<file path="config.mk">
export PLATFORM = ihp-sg13g2
export DESIGN_NAME = instr_fetch_queue_flat
export DESIGN_NICKNAME = d
export VERILOG_FILES = /design/src/rtl/instr_fetch_queue_if.sv /design/src/rtl/instr_fetch_queue.sv /design/src/flat_wrapper.sv
export SDC_FILE = /design/constraint.sdc
export NUM_CORES = 1
export LEC_CHECK = 0
export ABC_AREA = 1
export BUFFER_PORTS_ARGS = -buffer_cell sg13g2_buf_4
export CAP_MARGIN = 20
export CORE_ASPECT_RATIO = 1.75
export CORE_MARGIN = 20
export CORE_UTILIZATION = 52
export CTS_CLUSTER_DIAMETER = 60
export DETAILED_ROUTE_END_ITERATION = 16
export PLACE_DENSITY_LB_ADDON = 0.15
export RECOVER_POWER = 25
export SLEW_MARGIN = 20
export SYNTH_ARGS = -nofsm -noshare
export SYNTH_HDL_FRONTEND = slang
export SYNTH_SLANG_ARGS = --single-unit
</file>
<file path="constraint.sdc">
create_clock -name clk_i -period 1.15 [get_ports clk_i]
set_input_delay 0 -clock clk_i [delete_from_list [all_inputs] [get_ports clk_i]]
set_output_delay 0 -clock clk_i [all_outputs]
set_load 0.005 [all_outputs]
</file>
<file path="src/rtl/instr_fetch_queue_if.sv">
// Signal bundle between the PC, the synchronous instruction memory, decode and the fetch queue.
// slave is the fetch queue's view; master is the surrounding environment's view.
interface instr_fetch_queue_if #(
  parameter int ADDR_W  = 10,
  parameter int INSTR_W = 16
);
  logic [ADDR_W-1:0]  instr_address;
  logic               branch;
  logic               pc_stall;
  logic [ADDR_W-1:0]  imem_addr;
  logic [INSTR_W-1:0] imem_rdata;
  logic               out_valid;
  logic               out_ready;
  logic [INSTR_W-1:0] out_instr;
  logic [ADDR_W-1:0]  out_pc;

  modport slave (
    input  instr_address, branch, imem_rdata, out_ready,
    output pc_stall, imem_addr, out_valid, out_instr, out_pc
  );

  modport master (
    output instr_address, branch, imem_rdata, out_ready,
    input  pc_stall, imem_addr, out_valid, out_instr, out_pc
  );
endinterface

</file>
<file path="src/rtl/instr_fetch_queue.sv">
// Fetch queue: issues the PC address to a synchronous imem and buffers returned words with their PCs.
// Issue is credit-gated so that a word in flight always has a free FIFO slot waiting for it.
module instr_fetch_queue #(
  parameter int ADDR_W  = 10,
  parameter int INSTR_W = 16,
  parameter int DEPTH   = 4
) (
  input logic                clk_i,
  input logic                rst_n_i,
  instr_fetch_queue_if.slave bus
);
  localparam int CW = $clog2(DEPTH + 1) + 1;
  localparam int PW = (DEPTH > 1) ? $clog2(DEPTH) : 1;

  typedef struct packed {
    logic [ADDR_W-1:0]  pc;
    logic [INSTR_W-1:0] instr;
  } entry_t;

  entry_t             mem_q [DEPTH];
  logic [CW-1:0]      count_q, count_d;
  logic [PW-1:0]      rd_ptr_q, rd_ptr_d;
  logic [PW-1:0]      wr_ptr_q, wr_ptr_d;
  logic               inflight_q, inflight_d;
  logic [ADDR_W-1:0]  inflight_pc_q, inflight_pc_d;
  logic [CW-1:0]      credit;
  logic               pop, push, issue;

  always_comb begin
    pop    = (count_q != '0) & bus.out_ready;
    // Slots already claimed by stored words plus the outstanding fetch; never underflows
    // because pop implies count_q >= 1.
    credit = count_q + CW'(inflight_q) - CW'(pop);
    issue  = ~bus.branch & (credit < CW'(DEPTH));
    push   = inflight_q & ~bus.branch;

    count_d       = count_q;
    rd_ptr_d      = rd_ptr_q;
    wr_ptr_d      = wr_ptr_q;
    inflight_d    = issue;
    inflight_pc_d = issue ? bus.instr_address : inflight_pc_q;

    if (bus.branch) begin
      count_d  = '0;
      rd_ptr_d = wr_ptr_q;
    end else begin
      count_d  = count_q + CW'(push) - CW'(pop);
      rd_ptr_d = rd_ptr_q + PW'(pop);
      wr_ptr_d = wr_ptr_q + PW'(push);
    end
  end

  always_ff @(posedge clk_i or negedge rst_n_i) begin
    if (!rst_n_i) begin
      count_q       <= '0;
      rd_ptr_q      <= '0;
      wr_ptr_q      <= '0;
      inflight_q    <= 1'b0;
      inflight_pc_q <= '0;
    end else begin
      count_q       <= count_d;
      rd_ptr_q      <= rd_ptr_d;
      wr_ptr_q      <= wr_ptr_d;
      inflight_q    <= inflight_d;
      inflight_pc_q <= inflight_pc_d;
    end
  end

  always_ff @(posedge clk_i or negedge rst_n_i) begin
    if (!rst_n_i) begin
      for (int i = 0; i < DEPTH; i++) mem_q[i] <= '0;
    end else if (push) begin
      mem_q[wr_ptr_q] <= '{pc: inflight_pc_q, instr: bus.imem_rdata};
    end
  end

  assign bus.pc_stall  = ~issue;
  assign bus.imem_addr = bus.instr_address;
  assign bus.out_valid = (count_q != '0);
  assign bus.out_instr = mem_q[rd_ptr_q].instr;
  assign bus.out_pc    = mem_q[rd_ptr_q].pc;
endmodule
</file>
<file path="src/flat_wrapper.sv">
// flat-port wrapper written by rule: the top's interface ports become plain ports
module instr_fetch_queue_flat 
#(
  parameter int ADDR_W  = 10,
  parameter int INSTR_W = 16,
  parameter int DEPTH   = 4
)
  (clk_i, rst_n_i, bus_instr_address, bus_branch, bus_imem_rdata, bus_out_ready, bus_pc_stall, bus_imem_addr, bus_out_valid, bus_out_instr, bus_out_pc);
  instr_fetch_queue_if #(.ADDR_W(ADDR_W), .INSTR_W(INSTR_W)) bus_i ();
  input logic clk_i;
  input logic rst_n_i;
  input wire logic [$bits(bus_i.instr_address)-1:0] bus_instr_address;
  input wire logic [$bits(bus_i.branch)-1:0] bus_branch;
  input wire logic [$bits(bus_i.imem_rdata)-1:0] bus_imem_rdata;
  input wire logic [$bits(bus_i.out_ready)-1:0] bus_out_ready;
  output wire logic [$bits(bus_i.pc_stall)-1:0] bus_pc_stall;
  output wire logic [$bits(bus_i.imem_addr)-1:0] bus_imem_addr;
  output wire logic [$bits(bus_i.out_valid)-1:0] bus_out_valid;
  output wire logic [$bits(bus_i.out_instr)-1:0] bus_out_instr;
  output wire logic [$bits(bus_i.out_pc)-1:0] bus_out_pc;
  assign bus_i.instr_address = bus_instr_address;
  assign bus_i.branch = bus_branch;
  assign bus_i.imem_rdata = bus_imem_rdata;
  assign bus_i.out_ready = bus_out_ready;
  assign bus_pc_stall = bus_i.pc_stall;
  assign bus_imem_addr = bus_i.imem_addr;
  assign bus_out_valid = bus_i.out_valid;
  assign bus_out_instr = bus_i.out_instr;
  assign bus_out_pc = bus_i.out_pc;
  instr_fetch_queue #(.ADDR_W(ADDR_W), .INSTR_W(INSTR_W), .DEPTH(DEPTH)) u_core (.clk_i(clk_i), .rst_n_i(rst_n_i), .bus(bus_i));
endmodule
</file>
==> results of run 1 <==
## area by class of cell
class                   count  area [sq um]  share of cell area
inverters                  39         223.2             0.01466
clock buffers              51          1519             0.09976
clock inverters             5         27.22            0.001788
flip-flops and latches    123          6037              0.3965
multi-input cells         416          3885              0.2552
repair buffers            249          3533              0.2321
## synthesized netlist by cell type (2+ instances only)
| library cell | instances | share of area |
|---|---|---|
| sg13g2_a22oi_1 | 27 | 0.029 |
| sg13g2_nand2_2 | 22 | 0.023 |
| sg13g2_buf_8 | 2 | 0.0046 |
| sg13g2_nor2_1 | 3 | 0.0021 |
| sg13g2_buf_1 | 51 | 0.036 |
| sg13g2_nor3_1 | 2 | 0.0018 |
| sg13g2_a21oi_1 | 56 | 0.050 |
| sg13g2_o21ai_1 | 107 | 0.095 |
| sg13g2_dfrbpq_1 | 123 | 0.59 |
| sg13g2_xor2_1 | 2 | 0.0028 |
| sg13g2_nor2_2 | 2 | 0.0021 |
| sg13g2_nand2_1 | 168 | 0.12 |
| sg13g2_nand2b_1 | 3 | 0.0027 |
| sg13g2_nand3_1 | 18 | 0.016 |
| sg13g2_inv_1 | 39 | 0.021 |
## per-stage QoR
| stage | setup slack [ns] | setup TNS, ns | util |
|---|---|---|---|
| 2_1_floorplan | 0.006978 | 0 | - |
| 3_3_place_gp | -0.05495 | -0.5043 | 0.6154 |
| 3_5_place_dp | -0.1148 | -1.043 | 0.6154 |
| 4_1_cts | -0.2864 | -3.712 | 0.7605 |
| 5_1_grt | -0.4624 | -7.522 | 0.7945 |
| 6_report | -0.3358 | -3.870 | 0.7945 |
## cell usage in the layout, fill, tap and decap left out, types with 2 or more instances in the layout
master	netlist	routed
sg13g2_a21oi_1	56	18
sg13g2_a21oi_2	1	39
sg13g2_a22oi_1	27	27
sg13g2_buf_1	51	82
sg13g2_buf_16	0	28
sg13g2_buf_2	0	26
sg13g2_buf_4	1	68
sg13g2_buf_8	2	57
sg13g2_dfrbpq_1	123	117
sg13g2_dfrbpq_2	0	6
sg13g2_dlygate4sd2_1	0	10
sg13g2_dlygate4sd3_1	0	29
sg13g2_inv_1	39	42
sg13g2_inv_4	0	2
sg13g2_nand2_1	168	149
sg13g2_nand2_2	22	41
sg13g2_nand2b_1	3	3
sg13g2_nand3_1	18	18
sg13g2_nor2_2	2	4
sg13g2_nor3_2	0	2
sg13g2_o21ai_1	107	107
sg13g2_xor2_1	2	2
## state kept, by name, summed over array words and instances (netlist names)
signal / cells
u_core.mem_q: 104
u_core.count_q: 4
u_core.rd_ptr_q: 2
u_core.wr_ptr_q: 2
u_core.inflight_q: 1
u_core.inflight_pc_q: 10
## report_power, final
| part | switching, mW | internal (mW) |
|---|---|---|
| registers | 0.791 | 8.35 |
| clock network | 1.64 | 4.15 |
| logic | 3.24 | 3.90 |
## worst min-delay path: stages
cell and delay (ns):
sg13g2_buf_4 0.07, sg13g2_nand4_1 0.07, sg13g2_nand2_2 0.06, sg13g2_buf_1 0.08
sg13g2_o21ai_1 0.10, sg13g2_nor2b_1 0.03
## per-layer routing
metal,GRT usage,share of wire
Metal5,0,0.0010
Metal4,0.0008339,0.047
Metal2,0.2612,0.58
Metal3,0.1229,0.38
## kinds of logic after synthesis
kind of cell / Yosys count / synth area share
AO/OA/AOI/OAI: 191 / 0.1742
AND/OR/NAND/NOR: 222 / 0.1713
XOR/XNOR: 3 / 0.004246
buffers and inverters: 93 / 0.06280
flip-flops: 123 / 0.5875
## repair_timing
item,in CTS,in global routing
gates resized for setup,86,94
endpoints found under the hold margin,84,0
gates cloned,0,0
setup endpoints to repair,42,114
pin swaps,23,32
setup buffers,30,17
hold buffers,29,0
## worst max-delay path by stage
stage | from | to | slack [ns] | cells after the start
detailed placement | u_core.count_q[3]$_DFF_PN0_ | u_core.inflight_pc_q[6]$_DFFE_PN0P_ | -0.11 | 11
global route | u_core.count_q[0]$_DFF_PN0_ | bus_pc_stall | -0.46 | 11
floorplan | u_core.count_q[2]$_DFF_PN0_ | u_core.inflight_pc_q[1]$_DFFE_PN0P_ | 0.007 | 12
CTS | u_core.count_q[1]$_DFF_PN0_ | bus_pc_stall | -0.29 | 12
finish | u_core.count_q[0]$_DFF_PN0_ | bus_pc_stall | -0.34 | 11
global placement | u_core.count_q[3]$_DFF_PN0_ | u_core.inflight_pc_q[8]$_DFFE_PN0P_ | -0.05 | 12
==> impl_results.html, run 1 <==
<table>
<tr><th>Metric</th><th>Value</th></tr>
<tr><th colspan="2">Setup path</th></tr>
<tr><td>Kind of start point of the critical path</td><td>flip-flop</td></tr>
<tr><td>Data required time at the worst endpoint</td><td>about 1.2 ns</td></tr>
<tr><td>Delay of the slowest cell on the worst path</td><td>0.19 ns</td></tr>
<tr><td>Crit path capture type</td><td>output pin</td></tr>
<tr><td>Data arrival time of the critical path</td><td>1.49 ns</td></tr>
<tr><td>Worst setup path class</td><td>flip-flop to output pin</td></tr>
<tr><td>Largest driver fanout on the critical path</td><td>3</td></tr>
<tr><td>Category of cells accounting for the largest share of critical-path delay</td><td>simple AND/OR/NAND/NOR gates</td></tr>
<tr><td>Most repeated library cell on the critical path</td><td>sg13g2_nand2_2</td></tr>
<tr><td>Crit path buffers/inverters</td><td>4</td></tr>
<tr><td>Worst R2R End</td><td>u_core.inflight_pc_q[3]$_DFFE_PN0P_</td></tr>
<tr><td>Internal reg-to-reg setup slack</td><td>-0.28 ns</td></tr>
<tr><td>Slowest stage cell, crit path</td><td>sg13g2_dfrbpq_2</td></tr>
<tr><td>Crit Reg-Reg Startpoint</td><td>u_core.count_q[2]$_DFF_PN0_</td></tr>
<tr><td>Reg2Reg Depth</td><td>14</td></tr>
<tr><td>CP cell instances</td><td>inv_1, nand4_1, nand2_2, buf_1, nand3_1, nand2_1, nand2_1, nand2_2, nand2_2, buf_8, buf_8</td></tr>
<tr><th colspan="2">Floorplanning</th></tr>
<tr><td>Die area</td><td>0.03300 sq mm</td></tr>
<tr><td>Tapcells</td><td>0</td></tr>
<tr><td>Width of the chip</td><td>between 100 and 150 microns</td></tr>
<tr><td>Area inside the core boundary</td><td>0.01916 sq mm</td></tr>
<tr><td>Height of the chip</td><td>225.8 microns</td></tr>
<tr><td>Initial Utilization</td><td>0.5353</td></tr>
<tr><td>Io pins</td><td>68</td></tr>
<tr><td># rows</td><td>48</td></tr>
<tr><th colspan="2">Detailed routing</th></tr>
<tr><td>Number of detailed-routing iterations run before antenna repair</td><td>5</td></tr>
<tr><td>Vias post-DR</td><td>5464</td></tr>
<tr><td>DRC Markers</td><td>0</td></tr>
<tr><td>Detailed Route WL</td><td>23160 microns</td></tr>
<tr><td>Metal3 layer wire length in the routed design</td><td>8705 microns</td></tr>
<tr><td>Post-route Metal2 wirelength</td><td>13340 microns</td></tr>
<tr><td>Number of DRC markers in iteration 0</td><td>about 320</td></tr>
<tr><td>Routed length per placed instance</td><td>26.23 microns</td></tr>
<tr><td>Post-detailed-route count of antenna-violating nets</td><td>0</td></tr>
<tr><td>Ratio of routed vias to standard cells</td><td>6.188</td></tr>
<tr><td>Metal4 Routed Length</td><td>around 1100 microns</td></tr>
<tr><th colspan="2">Clock network</th></tr>
<tr><td>Root buf cell</td><td>sg13g2_buf_8</td></tr>
<tr><td>Number of sinks driven by the clock tree</td><td>123</td></tr>
<tr><td>Worst-Skew Late Latency</td><td>0.36 ns</td></tr>
<tr><td>TritonCTS clock tree</td><td>done</td></tr>
<tr><td>CTS Buf Count</td><td>49</td></tr>
<tr><td>Clock-pin slew on the worst setup and hold paths</td><td>0.02 ns</td></tr>
<tr><td>Clock tree buffer depth</td><td>3</td></tr>
<tr><td>Count of H-tree levels built during CTS</td><td>5</td></tr>
<tr><th colspan="2">Yosys</th></tr>
<tr><td>Netlist area before placement</td><td>0.01026 sq mm</td></tr>
<tr><td>Synth cell types</td><td>22</td></tr>
<tr><td>Number of nets produced by synthesis</td><td>662</td></tr>
<tr><td>Mapped Avg Cell Area</td><td>16.23 sq um</td></tr>
<tr><td>Number of warnings printed during yosys synthesis</td><td>1</td></tr>
<tr><td>Instance count of the mapped netlist</td><td>about 630</td></tr>
<tr><td>Sequential share of the synthesized area</td><td>0.5875</td></tr>
<tr><td>Number of synthesized register bits</td><td>123</td></tr>
<tr><td>Commonest register cell after synthesis</td><td>sg13g2_dfrbpq_1</td></tr>
<tr><th colspan="2">Finish</th></tr>
<tr><td>Post-route insts no fill</td><td>883</td></tr>
<tr><td>Layout filler cell count</td><td>around 700</td></tr>
<tr><td>Post-route cell area</td><td>0.01522 sq mm</td></tr>
<tr><td>Ratio of cells with drive above 1 in the final layout</td><td>0.3103</td></tr>
<tr><td>Antenna cells</td><td>0</td></tr>
<tr><td>Signed area change from the synthesized netlist to the final layout</td><td>48.42%</td></tr>
<tr><td>Nets</td><td>908</td></tr>
<tr><th colspan="2">Worst hold path</th></tr>
<tr><td>Worst min-delay path endpoint</td><td>u_core.count_q[1]$_DFF_PN0_</td></tr>
<tr><td>Count of cells along the worst hold path</td><td>6</td></tr>
<tr><td>Hold path startpoint</td><td>bus_out_ready</td></tr>
<tr><td>Hold Path Class</td><td>input pin to flip-flop</td></tr>
<tr><th colspan="2">Global route</th></tr>
<tr><td>Wire length of the first global-routing pass</td><td>34630 microns</td></tr>
<tr><td>Largest net degree at the start of global routing</td><td>17</td></tr>
<tr><td>Total overflow reported by the global router</td><td>0</td></tr>
<tr><td>Vias in the first global route</td><td>5273</td></tr>
<tr><td>GR Util All Layers</td><td>0.09194</td></tr>
<tr><td>Antenna violations before repair</td><td>0</td></tr>
<tr><th colspan="2">Timing</th></tr>
<tr><td>Fin. Hold Viols</td><td>0</td></tr>
<tr><td>Period utilisation layout</td><td>1.292</td></tr>
<tr><td>Number of failing setup endpoints in the final timing report</td><td>29</td></tr>
<tr><td>RSZ-0062 raised after global routing</td><td>true</td></tr>
<tr><td>Min cycle time layout</td><td>1.486 ns</td></tr>
<tr><td>Pins over their fanout limit</td><td>1</td></tr>
<tr><td>Max Freq</td><td>673.1 MHz</td></tr>
<tr><td>Final setup margin</td><td>-0.3358 ns</td></tr>
<tr><td>Maximum clock skew at final layout</td><td>0.005723 ns</td></tr>
<tr><td>Worst-Margin Slew</td><td>0.2550 ns</td></tr>
<tr><td>Number of max-slew violations in the final report</td><td>0</td></tr>
<tr><td>Worst hold slack after final layout</td><td>0.08343 ns</td></tr>
<tr><td>Tightest slew margin relative to the limit</td><td>0.8983</td></tr>
<tr><th colspan="2">Placement</th></tr>
<tr><td>Cell Area, Placed</td><td>0.01179 sq mm</td></tr>
<tr><td>Number of port buffers</td><td>67</td></tr>
<tr><td>Last weighted congestion value of the routability-driven placer</td><td>0.5330</td></tr>
<tr><td>Placed insts</td><td>759</td></tr>
<tr><td>Placed wire-length estimate after detailed placement</td><td>roughly 15000 microns</td></tr>
<tr><th colspan="2">Power</th></tr>
<tr><td>PnR Total Power</td><td>22.08 mW</td></tr>
<tr><td>VDD IR-drop max</td><td>29350 uV</td></tr>
<tr><td>Leakage power</td><td>413.2 nW</td></tr>
<tr><td>Power density relative to cell area</td><td>1450 mW/mm^2</td></tr>
<tr><th colspan="2">Flow run</th></tr>
<tr><td>Number of maximum-capacitance violations</td><td>0</td></tr>
<tr><th colspan="2">Run status</th></tr>
<tr><td>Status</td><td>finished with violations</td></tr>
<tr><td>Violated checks</td><td>max-fanout violations, negative setup slack</td></tr>
</table>
Note: power is estimated with default switching activity, not from simulation.
==> run 2, diff against run 1 <==
--- a/config.mk
+++ b/config.mk
@@ -5,7 +5,6 @@
 export SDC_FILE = /design/constraint.sdc
 export NUM_CORES = 1
 export LEC_CHECK = 0
-export ABC_AREA = 1
 export BUFFER_PORTS_ARGS = -buffer_cell sg13g2_buf_4
 export CAP_MARGIN = 20
 export CORE_ASPECT_RATIO = 1.75
@@ -13,6 +12,7 @@
 export CORE_UTILIZATION = 52
 export CTS_CLUSTER_DIAMETER = 60
 export DETAILED_ROUTE_END_ITERATION = 16
+export GPL_TIMING_DRIVEN = 0
 export PLACE_DENSITY_LB_ADDON = 0.15
 export RECOVER_POWER = 25
 export SLEW_MARGIN = 20
==> run 2 against run 1 <==
  * Synthesized cell count decreased by 45%
  * Area after synthesis decreased by 3.6%
  * Register-to-register slack improved by 0.03 ns
  * The flow still finishes with violations (max-fanout violations, negative setup slack)
  * Worst setup slack improved by 0.081 ns
  * Clock skew increased by 0.00078 ns
  * Critical endpoint is now u_core.inflight_pc_q[6]$_DFFE_PN0P_
  * Sequential power about the same
  * Die area decreased by 2.8%
  * Count of clock-buffer cells in the layout decreased by 2
  * Flip-flop and latch count unchanged
  * Critical path depth decreased by 1
  * Final area decreased by 4.7%
  * Clock power about the same
==> impl_results.html, run 2 <==
<table>
<tr><th>Metric</th><th>Value</th></tr>
<tr><th colspan="2">Clock network</th></tr>
<tr><td>Root buf cell</td><td>sg13g2_buf_8</td></tr>
<tr><td>Count of H-tree levels built during CTS</td><td>5</td></tr>
<tr><td>CTS Buf Count</td><td>49</td></tr>
<tr><td>TritonCTS clock tree</td><td>done</td></tr>
<tr><td>Worst-Skew Late Latency</td><td>0.37 ns</td></tr>
<tr><td>Clock tree buffer depth</td><td>3</td></tr>
<tr><td>Number of sinks driven by the clock tree</td><td>123</td></tr>
<tr><td>Clock-pin slew on the worst setup and hold paths</td><td>roughly 0.020 ns</td></tr>
<tr><th colspan="2">Detailed routing</th></tr>
<tr><td>DRC Markers</td><td>0</td></tr>
<tr><td>Number of detailed-routing iterations run before antenna repair</td><td>8</td></tr>
<tr><td>Post-detailed-route count of antenna-violating nets</td><td>0</td></tr>
<tr><td>Detailed Route WL</td><td>20490 microns</td></tr>
<tr><td>Ratio of routed vias to standard cells</td><td>6.495</td></tr>
<tr><td>Vias post-DR</td><td>3702</td></tr>
<tr><td>Number of DRC markers in iteration 0</td><td>215</td></tr>
<tr><td>Routed length per placed instance</td><td>between 30 and 40 microns</td></tr>
<tr><th colspan="2">Global route</th></tr>
<tr><td>Total overflow reported by the global router</td><td>0</td></tr>
<tr><td>Largest net degree at the start of global routing</td><td>17</td></tr>
<tr><td>Antenna violations before repair</td><td>0</td></tr>
<tr><td>Vias in the first global route</td><td>3974</td></tr>
<tr><td>GR Util All Layers</td><td>0.08384</td></tr>
<tr><td>Wire length of the first global-routing pass</td><td>29260 microns</td></tr>
<tr><th colspan="2">Placement</th></tr>
<tr><td>Last weighted congestion value of the routability-driven placer</td><td>~0.53</td></tr>
<tr><td>Number of port buffers</td><td>67</td></tr>
<tr><td>Placed wire-length estimate after detailed placement</td><td>~13000 microns</td></tr>
<tr><th colspan="2">Power</th></tr>
<tr><td>VDD IR-drop max</td><td>around 15000 uV</td></tr>
<tr><td>Internal power component</td><td>16.18 mW</td></tr>
<tr><td>Leakage power</td><td>~430 nW</td></tr>
<tr><td>Combinational share of power</td><td>0.259</td></tr>
<tr><td>Power spent charging and discharging nets</td><td>4.015 mW</td></tr>
<tr><td>Power share of the clock group</td><td>0.286</td></tr>
<tr><td>Portion of total power attributed to sequential cells</td><td>0.454</td></tr>
<tr><td>Switching Share</td><td>0.1988</td></tr>
<tr><td>Power density relative to cell area</td><td>1392 mW/mm^2</td></tr>
<tr><th colspan="2">Yosys</th></tr>
<tr><td>Number of nets produced by synthesis</td><td>376</td></tr>
<tr><td>Sequential share of the synthesized area</td><td>0.6095</td></tr>
<tr><td>Post-synth top area cell</td><td>sg13g2_dfrbpq_1</td></tr>
<tr><td>Netlist area before placement</td><td>0.009887 sq mm</td></tr>
<tr><td>List of most frequent post-synthesis cells</td><td>sg13g2_dfrbpq_1, sg13g2_mux2_1, sg13g2_mux4_1</td></tr>
<tr><td>Top-count cell post-synth</td><td>sg13g2_dfrbpq_1</td></tr>
<tr><td>Number of synthesized register bits</td><td>123</td></tr>
<tr><td>Synth cell types</td><td>28</td></tr>
<tr><td>Top cells by area in the synthesized netlist</td><td>sg13g2_dfrbpq_1, sg13g2_mux2_1, sg13g2_mux4_1</td></tr>
<tr><td>Mapped Avg Cell Area</td><td>28.57 sq um</td></tr>
<tr><td>Number of warnings printed during yosys synthesis</td><td>1</td></tr>
<tr><td>Top cell type's share of synthesized area</td><td>0.6095</td></tr>
<tr><td>Instance count of the mapped netlist</td><td>346</td></tr>
<tr><td>Commonest register cell after synthesis</td><td>sg13g2_dfrbpq_1</td></tr>
<tr><th colspan="2">Finish</th></tr>
<tr><td>Signed area change from the synthesized netlist to the final layout</td><td>46.71%</td></tr>
<tr><td>Leading cell type in the layout, fill and taps excluded</td><td>sg13g2_dfrbpq_1</td></tr>
<tr><td>Leading registers by flop count</td><td>u_core.mem_q: 104 flops, u_core.inflight_pc_q: 10 flops, u_core.count_q: 4 flops</td></tr>
<tr><td>Nets</td><td>597</td></tr>
<tr><td>Register area</td><td>between 0.006 and 0.007 sq mm</td></tr>
<tr><td>Antenna cells</td><td>0</td></tr>
<tr><td>Max FFs per register</td><td>104</td></tr>
<tr><td>Most flops, register</td><td>u_core.mem_q</td></tr>
<tr><td>Commonest cells after routing, fill and taps aside</td><td>sg13g2_dfrbpq_1, sg13g2_mux2_1, sg13g2_buf_4</td></tr>
<tr><td>Ratio of cells with drive above 1 in the final layout</td><td>0.3316</td></tr>
<tr><td>Multi-input logic area</td><td>~0.0036 sq mm</td></tr>
<tr><td>Layout filler cell count</td><td>587</td></tr>
<tr><th colspan="2">Timing</th></tr>
<tr><td>Final setup margin</td><td>-0.2545 ns</td></tr>
<tr><td>Tightest slew margin relative to the limit</td><td>0.8999</td></tr>
<tr><td>Number of max-slew violations in the final report</td><td>0</td></tr>
<tr><td>Period utilisation layout</td><td>1.221</td></tr>
<tr><td>Maximum clock skew at final layout</td><td>0.006506 ns</td></tr>
<tr><td>RSZ-0062 raised after global routing</td><td>true</td></tr>
<tr><td>Final setup TNS</td><td>-4.146 ns</td></tr>
<tr><td>Max Freq</td><td>approximately 710 MHz</td></tr>
<tr><td>Min cycle time layout</td><td>1.405 ns</td></tr>
<tr><td>Worst hold slack after final layout</td><td>0.08041 ns</td></tr>
<tr><td>Fin. Hold Viols</td><td>0</td></tr>
<tr><td>Pins over their fanout limit</td><td>1</td></tr>
<tr><td>Worst-Margin Slew</td><td>0.2509 ns</td></tr>
<tr><td>Number of failing setup endpoints in the final timing report</td><td>72</td></tr>
<tr><th colspan="2">Floorplanning</th></tr>
<tr><td>Area inside the core boundary</td><td>0.01842 sq mm</td></tr>
<tr><td>Die area</td><td>0.03208 sq mm</td></tr>
<tr><td># rows</td><td>47</td></tr>
<tr><td>Width of the chip</td><td>about 140 microns</td></tr>
<tr><td>Initial Utilization</td><td>0.5367</td></tr>
<tr><td>Height of the chip</td><td>222.4 microns</td></tr>
<tr><td>Tapcells</td><td>0</td></tr>
<tr><td>Io pins</td><td>68</td></tr>
<tr><th colspan="2">Worst hold path</th></tr>
<tr><td>Worst min-delay path endpoint</td><td>u_core.count_q[1]$_DFF_PN0_</td></tr>
<tr><td>Hold path startpoint</td><td>bus_out_ready</td></tr>
<tr><td>Count of cells along the worst hold path</td><td>7</td></tr>
<tr><td>Hold Path Class</td><td>input pin to flip-flop</td></tr>
<tr><th colspan="2">Setup path</th></tr>
<tr><td>Crit path capture type</td><td>flip-flop</td></tr>
<tr><td>Largest driver fanout on the critical path</td><td>7</td></tr>
<tr><td>Slowest stage cell, crit path</td><td>sg13g2_dfrbpq_2</td></tr>
<tr><td>Crit path buffers/inverters</td><td>5</td></tr>
<tr><td>Crit Reg-Reg Startpoint</td><td>u_core.count_q[0]$_DFF_PN0_</td></tr>
<tr><td>Category of cells accounting for the largest share of critical-path delay</td><td>buffers and inverters</td></tr>
<tr><td>Delay of the slowest cell on the worst path</td><td>0.19 ns</td></tr>
<tr><td>Kind of start point of the critical path</td><td>flip-flop</td></tr>
<tr><td>Data arrival time of the critical path</td><td>1.65 ns</td></tr>
<tr><td>CP cell instances</td><td>nand3b_1, nand3_1, nand4_1, buf_2, nor3_2, buf_8, buf_16, buf_2, buf_16, mux2_1</td></tr>
<tr><td>Data required time at the worst endpoint</td><td>1.39 ns</td></tr>
<tr><td>Reg2Reg Depth</td><td>10</td></tr>
<tr><td>Worst setup path class</td><td>flip-flop to flip-flop</td></tr>
<tr><td>Worst R2R End</td><td>u_core.inflight_pc_q[6]$_DFFE_PN0P_</td></tr>
<tr><td>Crit path launch</td><td>u_core.count_q[0]$_DFF_PN0_</td></tr>
<tr><td>Internal reg-to-reg setup slack</td><td>-0.25 ns</td></tr>
<tr><th colspan="2">Run status</th></tr>
<tr><td>Status</td><td>finished with violations</td></tr>
<tr><td>Violated checks</td><td>max-fanout violations, negative setup slack</td></tr>
<tr><th colspan="2">Flow run</th></tr>
<tr><td>Number of maximum-capacitance violations</td><td>0</td></tr>
</table>
[run 2: cell count changes after synthesis, moves of 22 or more]
cell and delta:
sg13g2_nand2_1 -165, sg13g2_mux2_1 +112, sg13g2_o21ai_1 -103, sg13g2_a21oi_1 -54, sg13g2_buf_1 -38, sg13g2_inv_1 -36
sg13g2_a22oi_1 -27, sg13g2_mux4_1 +26, sg13g2_nand2_2 -22
[run 2: metal layers]
metal   routed length (microns)  share of wire  global-route usage
Metal5                        0              0                   0
Metal4                      455          0.022            0.001623
Metal3                     7747           0.38              0.1164
Metal2                    12290           0.60              0.2344
[run 2: cell families after synthesis]
kind of cell | Yosys count | synth area share
AOI/OAI and AO/OA | 7 | 0.006974
DFF | 123 | 0.6095
muxes | 140 | 0.3098
buffers and inverters | 36 | 0.03303
xor gates and xnor gates | 6 | 0.008809
and+or+nand+nor | 34 | 0.03193
[run 2: how the worst max path moves through the flow]
| stage | to | slack, ns | cells past startpoint |
|---|---|---|---|
| 2_1_floorplan | u_core.inflight_pc_q[1]$_DFFE_PN0P_ | 0.03 | 6 |
| 3_3_place_gp | u_core.inflight_pc_q[6]$_DFFE_PN0P_ | -0.11 | 6 |
| 3_5_place_dp | bus_out_pc[3] | -0.50 | 6 |
| 4_1_cts | bus_pc_stall | -0.26 | 8 |
| 5_1_grt | u_core.inflight_pc_q[6]$_DFFE_PN0P_ | -0.31 | 10 |
| 6_report | u_core.inflight_pc_q[6]$_DFFE_PN0P_ | -0.25 | 10 |
[run 2: per-stage QoR]
step,cell area (sq um),total power [mW],util,worst slack (ns),cells
after floorplan,9887,11.51,-,0.02954,346
after global placement,10860,13.20,0.5895,-0.1150,413
after detailed placement,11130,13.45,0.6041,-0.4987,450
after CTS,13830,19.81,0.7508,-0.2554,549
after global routing,14500,20.90,0.7874,-0.3132,570
final,14500,20.19,0.7874,-0.2545,570
[run 2: repair_timing]
action | 4_1_cts | 5_1_grt
setup buffers | 19 | 25
endpoints found under the hold margin | 79 | 0
resized for setup | 87 | 48
setup endpoints to repair | 105 | 85
pin swaps | 4 | 3
hold buffers | 28 | 0
[run 2: power by group through the flow]
stage          logic, mW  clock network (mW)  registers (mW)
5_1_grt             5.58                6.02            9.30
3_5_place_dp        4.36                   0            9.10
4_1_cts             4.92                5.77            9.11
3_3_place_gp        4.17                   0            9.03
2_1_floorplan       2.67                   0            8.84
6_report            5.24                5.78            9.17
[run 2: final cells by class]
class                   count  area share
flip-flops and latches    123      0.4161
multi-input cells         187      0.2459
repair buffers            174      0.1929
clock buffers              49      0.1037
plain buffers              28     0.03753
inverters                   4    0.002002
clock inverters             5    0.001876
[run 2: worst register-to-register path: stages, from the launching register on]
cell and delay [ns]:
sg13g2_dfrbpq_2 0.19, sg13g2_nand3b_1 0.16, sg13g2_nand3_1 0.09, sg13g2_nand4_1 0.10, sg13g2_buf_2 0.12, sg13g2_nor3_2 0.11, sg13g2_buf_8 0.11, sg13g2_buf_16 0.07
sg13g2_buf_2 0.09, sg13g2_buf_16 0.09, sg13g2_mux2_1 0.16
==> run 3, diff against run 2 <==
--- a/config.mk
+++ b/config.mk
@@ -7,9 +7,11 @@
 export LEC_CHECK = 0
 export BUFFER_PORTS_ARGS = -buffer_cell sg13g2_buf_4
 export CAP_MARGIN = 20
+export CELL_PAD_IN_SITES_DETAIL_PLACEMENT = 0
+export CELL_PAD_IN_SITES_GLOBAL_PLACEMENT = 1
 export CORE_ASPECT_RATIO = 1.75
 export CORE_MARGIN = 20
-export CORE_UTILIZATION = 52
+export CORE_UTILIZATION = 45
 export CTS_CLUSTER_DIAMETER = 60
 export DETAILED_ROUTE_END_ITERATION = 16
 export GPL_TIMING_DRIVEN = 0
==> run 3 against run 2 <==
  * The flow still finishes with violations (max-fanout violations, negative setup slack)
  * Largest cell class unchanged
  * Sequential power down 0.8%
  * Core utilization down 13 points
  * Combinational power down 5.2%
  * Worst setup slack worse by 0.092 ns
  * Register-to-register slack worse by 0.09 ns
==> impl_results.html, run 3 (synthesis gave the netlist of run 2 again) <==
<table>
<tr><th>Metric</th><th>Value</th></tr>
<tr><th colspan="2">Finish</th></tr>
<tr><td>Leading registers by flop count</td><td>u_core.mem_q: 104 flops, u_core.inflight_pc_q: 10 flops, u_core.count_q: 4 flops</td></tr>
<tr><td>Antenna cells</td><td>0</td></tr>
<tr><td>Leading cell type in the layout, fill and taps excluded</td><td>sg13g2_dfrbpq_1</td></tr>
<tr><td>Nets</td><td>597</td></tr>
<tr><td>Commonest cells after routing, fill and taps aside</td><td>sg13g2_dfrbpq_1, sg13g2_mux2_1, sg13g2_buf_8, sg13g2_buf_4, sg13g2_buf_1</td></tr>
<tr><td>Layout filler cell count</td><td>916</td></tr>
<tr><td>Signed area change from the synthesized netlist to the final layout</td><td>44.04%</td></tr>
<tr><td>Ratio of cells with drive above 1 in the final layout</td><td>0.3000</td></tr>
<tr><td>Post-route insts no fill</td><td>570</td></tr>
<tr><td>Most flops, register</td><td>u_core.mem_q</td></tr>
<tr><td>Post-route core utilization</td><td>0.6605</td></tr>
<tr><td>Max FFs per register</td><td>between 100 and 150</td></tr>
<tr><th colspan="2">Setup path</th></tr>
<tr><td>Worst R2R End</td><td>u_core.inflight_pc_q[8]$_DFFE_PN0P_</td></tr>
<tr><td>Reg2Reg Depth</td><td>10</td></tr>
<tr><td>Crit path capture type</td><td>flip-flop</td></tr>
<tr><td>Kind of start point of the critical path</td><td>flip-flop</td></tr>
<tr><td>Data arrival time of the critical path</td><td>1.74 ns</td></tr>
<tr><td>Largest driver fanout on the critical path</td><td>5</td></tr>
<tr><td>Data required time at the worst endpoint</td><td>1.40 ns</td></tr>
<tr><td>Internal reg-to-reg setup slack</td><td>-0.35 ns</td></tr>
<tr><td>Crit Reg-Reg Startpoint</td><td>u_core.count_q[0]$_DFF_PN0_</td></tr>
<tr><td>Worst setup path class</td><td>flip-flop to flip-flop</td></tr>
<tr><th colspan="2">Timing</th></tr>
<tr><td>Fin. Hold Viols</td><td>0</td></tr>
<tr><td>Worst-Margin Slew</td><td>0.2339 ns</td></tr>
<tr><td>Pins over their fanout limit</td><td>1</td></tr>
<tr><td>Worst hold slack after final layout</td><td>0.08053 ns</td></tr>
<tr><td>Min cycle time layout</td><td>1.496 ns</td></tr>
<tr><td>Number of max-slew violations in the final report</td><td>0</td></tr>
<tr><td>Maximum clock skew at final layout</td><td>about 0.0094 ns</td></tr>
<tr><td>Max Freq</td><td>~670 MHz</td></tr>
<tr><td>Number of failing setup endpoints in the final timing report</td><td>12</td></tr>
<tr><td>Tightest slew margin relative to the limit</td><td>0.9067</td></tr>
<tr><td>Final setup margin</td><td>-0.3464 ns</td></tr>
<tr><td>Period utilisation layout</td><td>1.301</td></tr>
<tr><td>RSZ-0062 raised after global routing</td><td>true</td></tr>
<tr><th colspan="2">Floorplanning</th></tr>
<tr><td>Die area</td><td>0.03589 sq mm</td></tr>
<tr><td>Width of the chip</td><td>152.0 microns</td></tr>
<tr><td>Height of the chip</td><td>236.1 microns</td></tr>
<tr><td>Tapcells</td><td>0</td></tr>
<tr><td>Initial Utilization</td><td>0.4586</td></tr>
<tr><td>Io pins</td><td>68</td></tr>
<tr><td>Area inside the core boundary</td><td>roughly 0.022 sq mm</td></tr>
<tr><td># rows</td><td>51</td></tr>
<tr><th colspan="2">Power</th></tr>
<tr><td>Leakage power</td><td>619.2 nW</td></tr>
<tr><td>Power share of the clock group</td><td>0.289</td></tr>
<tr><td>Internal power component</td><td>16.04 mW</td></tr>
<tr><td>VDD IR-drop max</td><td>approximately 16000 uV</td></tr>
<tr><td>Portion of total power attributed to sequential cells</td><td>0.460</td></tr>
<tr><td>Power density relative to cell area</td><td>1390 mW/mm^2</td></tr>
<tr><td>Switching Share</td><td>0.1896</td></tr>
<tr><td>Power spent charging and discharging nets</td><td>around 3.8 mW</td></tr>
<tr><td>PnR Total Power</td><td>around 20 mW</td></tr>
<tr><td>Combinational share of power</td><td>0.251</td></tr>
<tr><th colspan="2">Global route</th></tr>
<tr><td>Vias in the first global route</td><td>4020</td></tr>
<tr><td>GR Util All Layers</td><td>0.07484</td></tr>
<tr><td>Total overflow reported by the global router</td><td>0</td></tr>
<tr><td>Antenna violations before repair</td><td>0</td></tr>
<tr><td>Wire length of the first global-routing pass</td><td>29510 microns</td></tr>
<tr><td>Largest net degree at the start of global routing</td><td>17</td></tr>
<tr><th colspan="2">Worst hold path</th></tr>
<tr><td>Hold Path Class</td><td>input pin to flip-flop</td></tr>
<tr><td>Worst min-delay path endpoint</td><td>u_core.count_q[1]$_DFF_PN0_</td></tr>
<tr><td>Hold path startpoint</td><td>bus_out_ready</td></tr>
<tr><td>Count of cells along the worst hold path</td><td>7</td></tr>
<tr><th colspan="2">Detailed routing</th></tr>
<tr><td>Post-detailed-route count of antenna-violating nets</td><td>0</td></tr>
<tr><td>Vias post-DR</td><td>3541</td></tr>
<tr><td>DRC Markers</td><td>0</td></tr>
<tr><td>Number of DRC markers in iteration 0</td><td>159</td></tr>
<tr><td>Number of detailed-routing iterations run before antenna repair</td><td>4</td></tr>
<tr><td>Routed length per placed instance</td><td>around 33 microns</td></tr>
<tr><td>Ratio of routed vias to standard cells</td><td>6.212</td></tr>
<tr><td>Detailed Route WL</td><td>18940 microns</td></tr>
<tr><th colspan="2">Clock network</th></tr>
<tr><td>CTS Buf Count</td><td>49</td></tr>
<tr><td>Worst-Skew Late Latency</td><td>0.37 ns</td></tr>
<tr><td>Clock tree buffer depth</td><td>3</td></tr>
<tr><td>Number of sinks driven by the clock tree</td><td>between 100 and 150</td></tr>
<tr><td>Count of H-tree levels built during CTS</td><td>5</td></tr>
<tr><td>Clock-pin slew on the worst setup and hold paths</td><td>0.02 ns</td></tr>
<tr><td>TritonCTS clock tree</td><td>done</td></tr>
<tr><td>Root buf cell</td><td>sg13g2_buf_8</td></tr>
<tr><th colspan="2">Placement</th></tr>
<tr><td>Number of port buffers</td><td>67</td></tr>
<tr><td>Last weighted congestion value of the routability-driven placer</td><td>0.5290</td></tr>
<tr><td>Placed insts</td><td>about 450</td></tr>
<tr><td>Pre-CTS worst setup slack</td><td>-0.4785 ns</td></tr>
<tr><td>Placed wire-length estimate after detailed placement</td><td>~13000 microns</td></tr>
<tr><th colspan="2">Flow run</th></tr>
<tr><td>Number of maximum-capacitance violations</td><td>0</td></tr>
<tr><th colspan="2">Run status</th></tr>
<tr><td>Status</td><td>finished with violations</td></tr>
<tr><td>Violated checks</td><td>max-fanout violations, negative setup slack</td></tr>
</table>
==> run 3: cell count changes in the layout (fill, tap and decap cells not counted), moves of 2 or more <==
cell / previous run / this run
sg13g2_dlygate4sd2_1: 1 / 9
sg13g2_buf_16: 34 / 27
sg13g2_buf_1: 50 / 59
sg13g2_buf_4: 69 / 59
sg13g2_buf_2: 11 / 9
==> run 3: power by group through the flow <==
stage	logic, mW	registers, mW	clock network (mW)
floorplan	2.67	8.84	0
global placement	4.21	9.04	0
detailed placement	4.33	9.10	0
CTS	4.96	9.09	5.77
global route	5.33	9.27	5.98
finish	4.97	9.10	5.72
==> run 3: worst max-delay path: stages, from the launching register on <==
cell	delay (ns)
sg13g2_dfrbpq_2	0.19
sg13g2_nand2b_2	0.13
sg13g2_o21ai_1	0.13
sg13g2_nand4_1	0.21
sg13g2_nor3_2	0.15
sg13g2_buf_8	0.12
sg13g2_buf_16	0.07
sg13g2_buf_2	0.09
sg13g2_buf_16	0.07
sg13g2_buf_16	0.07
sg13g2_mux2_1	0.15
==> run 3: stage by stage <==
stage | cell area (sq um) | setup TNS (ns)
2_1_floorplan | 9887 | 0
4_1_cts | 14050 | -2.384
5_1_grt | 14240 | -3.412
3_5_place_dp | 11120 | -30.62
6_report | 14240 | -2.997
3_3_place_gp | 10860 | -9.311
==> run 3: worst max path at each step <==
| stage | startpoint | end | slack (ns) | cells after the start |
|---|---|---|---|---|
| after floorplan | u_core.count_q[0]$_DFF_PN0_ | u_core.inflight_pc_q[1]$_DFFE_PN0P_ | 0.03 | 6 |
| after global placement | u_core.inflight_q$_DFF_PN0_ | u_core.mem_q[39]$_DFFE_PN0P_ | -0.21 | 6 |
| after detailed placement | u_core.rd_ptr_q[0]$_DFF_PN0_ | bus_out_pc[1] | -0.48 | 6 |
| after CTS | u_core.count_q[0]$_DFF_PN0_ | bus_pc_stall | -0.25 | 8 |
| after global routing | u_core.count_q[1]$_DFF_PN0_ | bus_pc_stall | -0.35 | 8 |
| final | u_core.count_q[0]$_DFF_PN0_ | u_core.inflight_pc_q[8]$_DFFE_PN0P_ | -0.35 | 10 |
==> run 3: cell type report <==
type	count	area [sq um]	area share
clock buffers	49	1504	0.1056
inverters	4	29.03	0.002038
plain buffers	29	508.0	0.03567
repair buffers	173	2575	0.1808
flip-flops and latches	123	6037	0.4239
clock inverters	5	27.22	0.001911
multi-input cells	187	3562	0.2501
==> run 3: timing repair <==
| action | in CTS | in global routing |
|---|---|---|
| endpoints found under the setup margin | 105 | 110 |
| pin swaps | 6 | 2 |
| hold endpoints to repair | 80 | 0 |
| gates resized for setup | 91 | 27 |
| hold buffers | 29 | 0 |
| setup buffers | 35 | 13 |
==> run 3: layer usage <==
layer / vias to the layer above / routed length, microns / track usage
Metal1: 1847 / - / -
Metal2: 1643 / 10650 / 0.2024
Metal3: 49 / 7984 / 0.1091
Metal4: 2 / 304 / 0
Metal5: - / 2 / 0
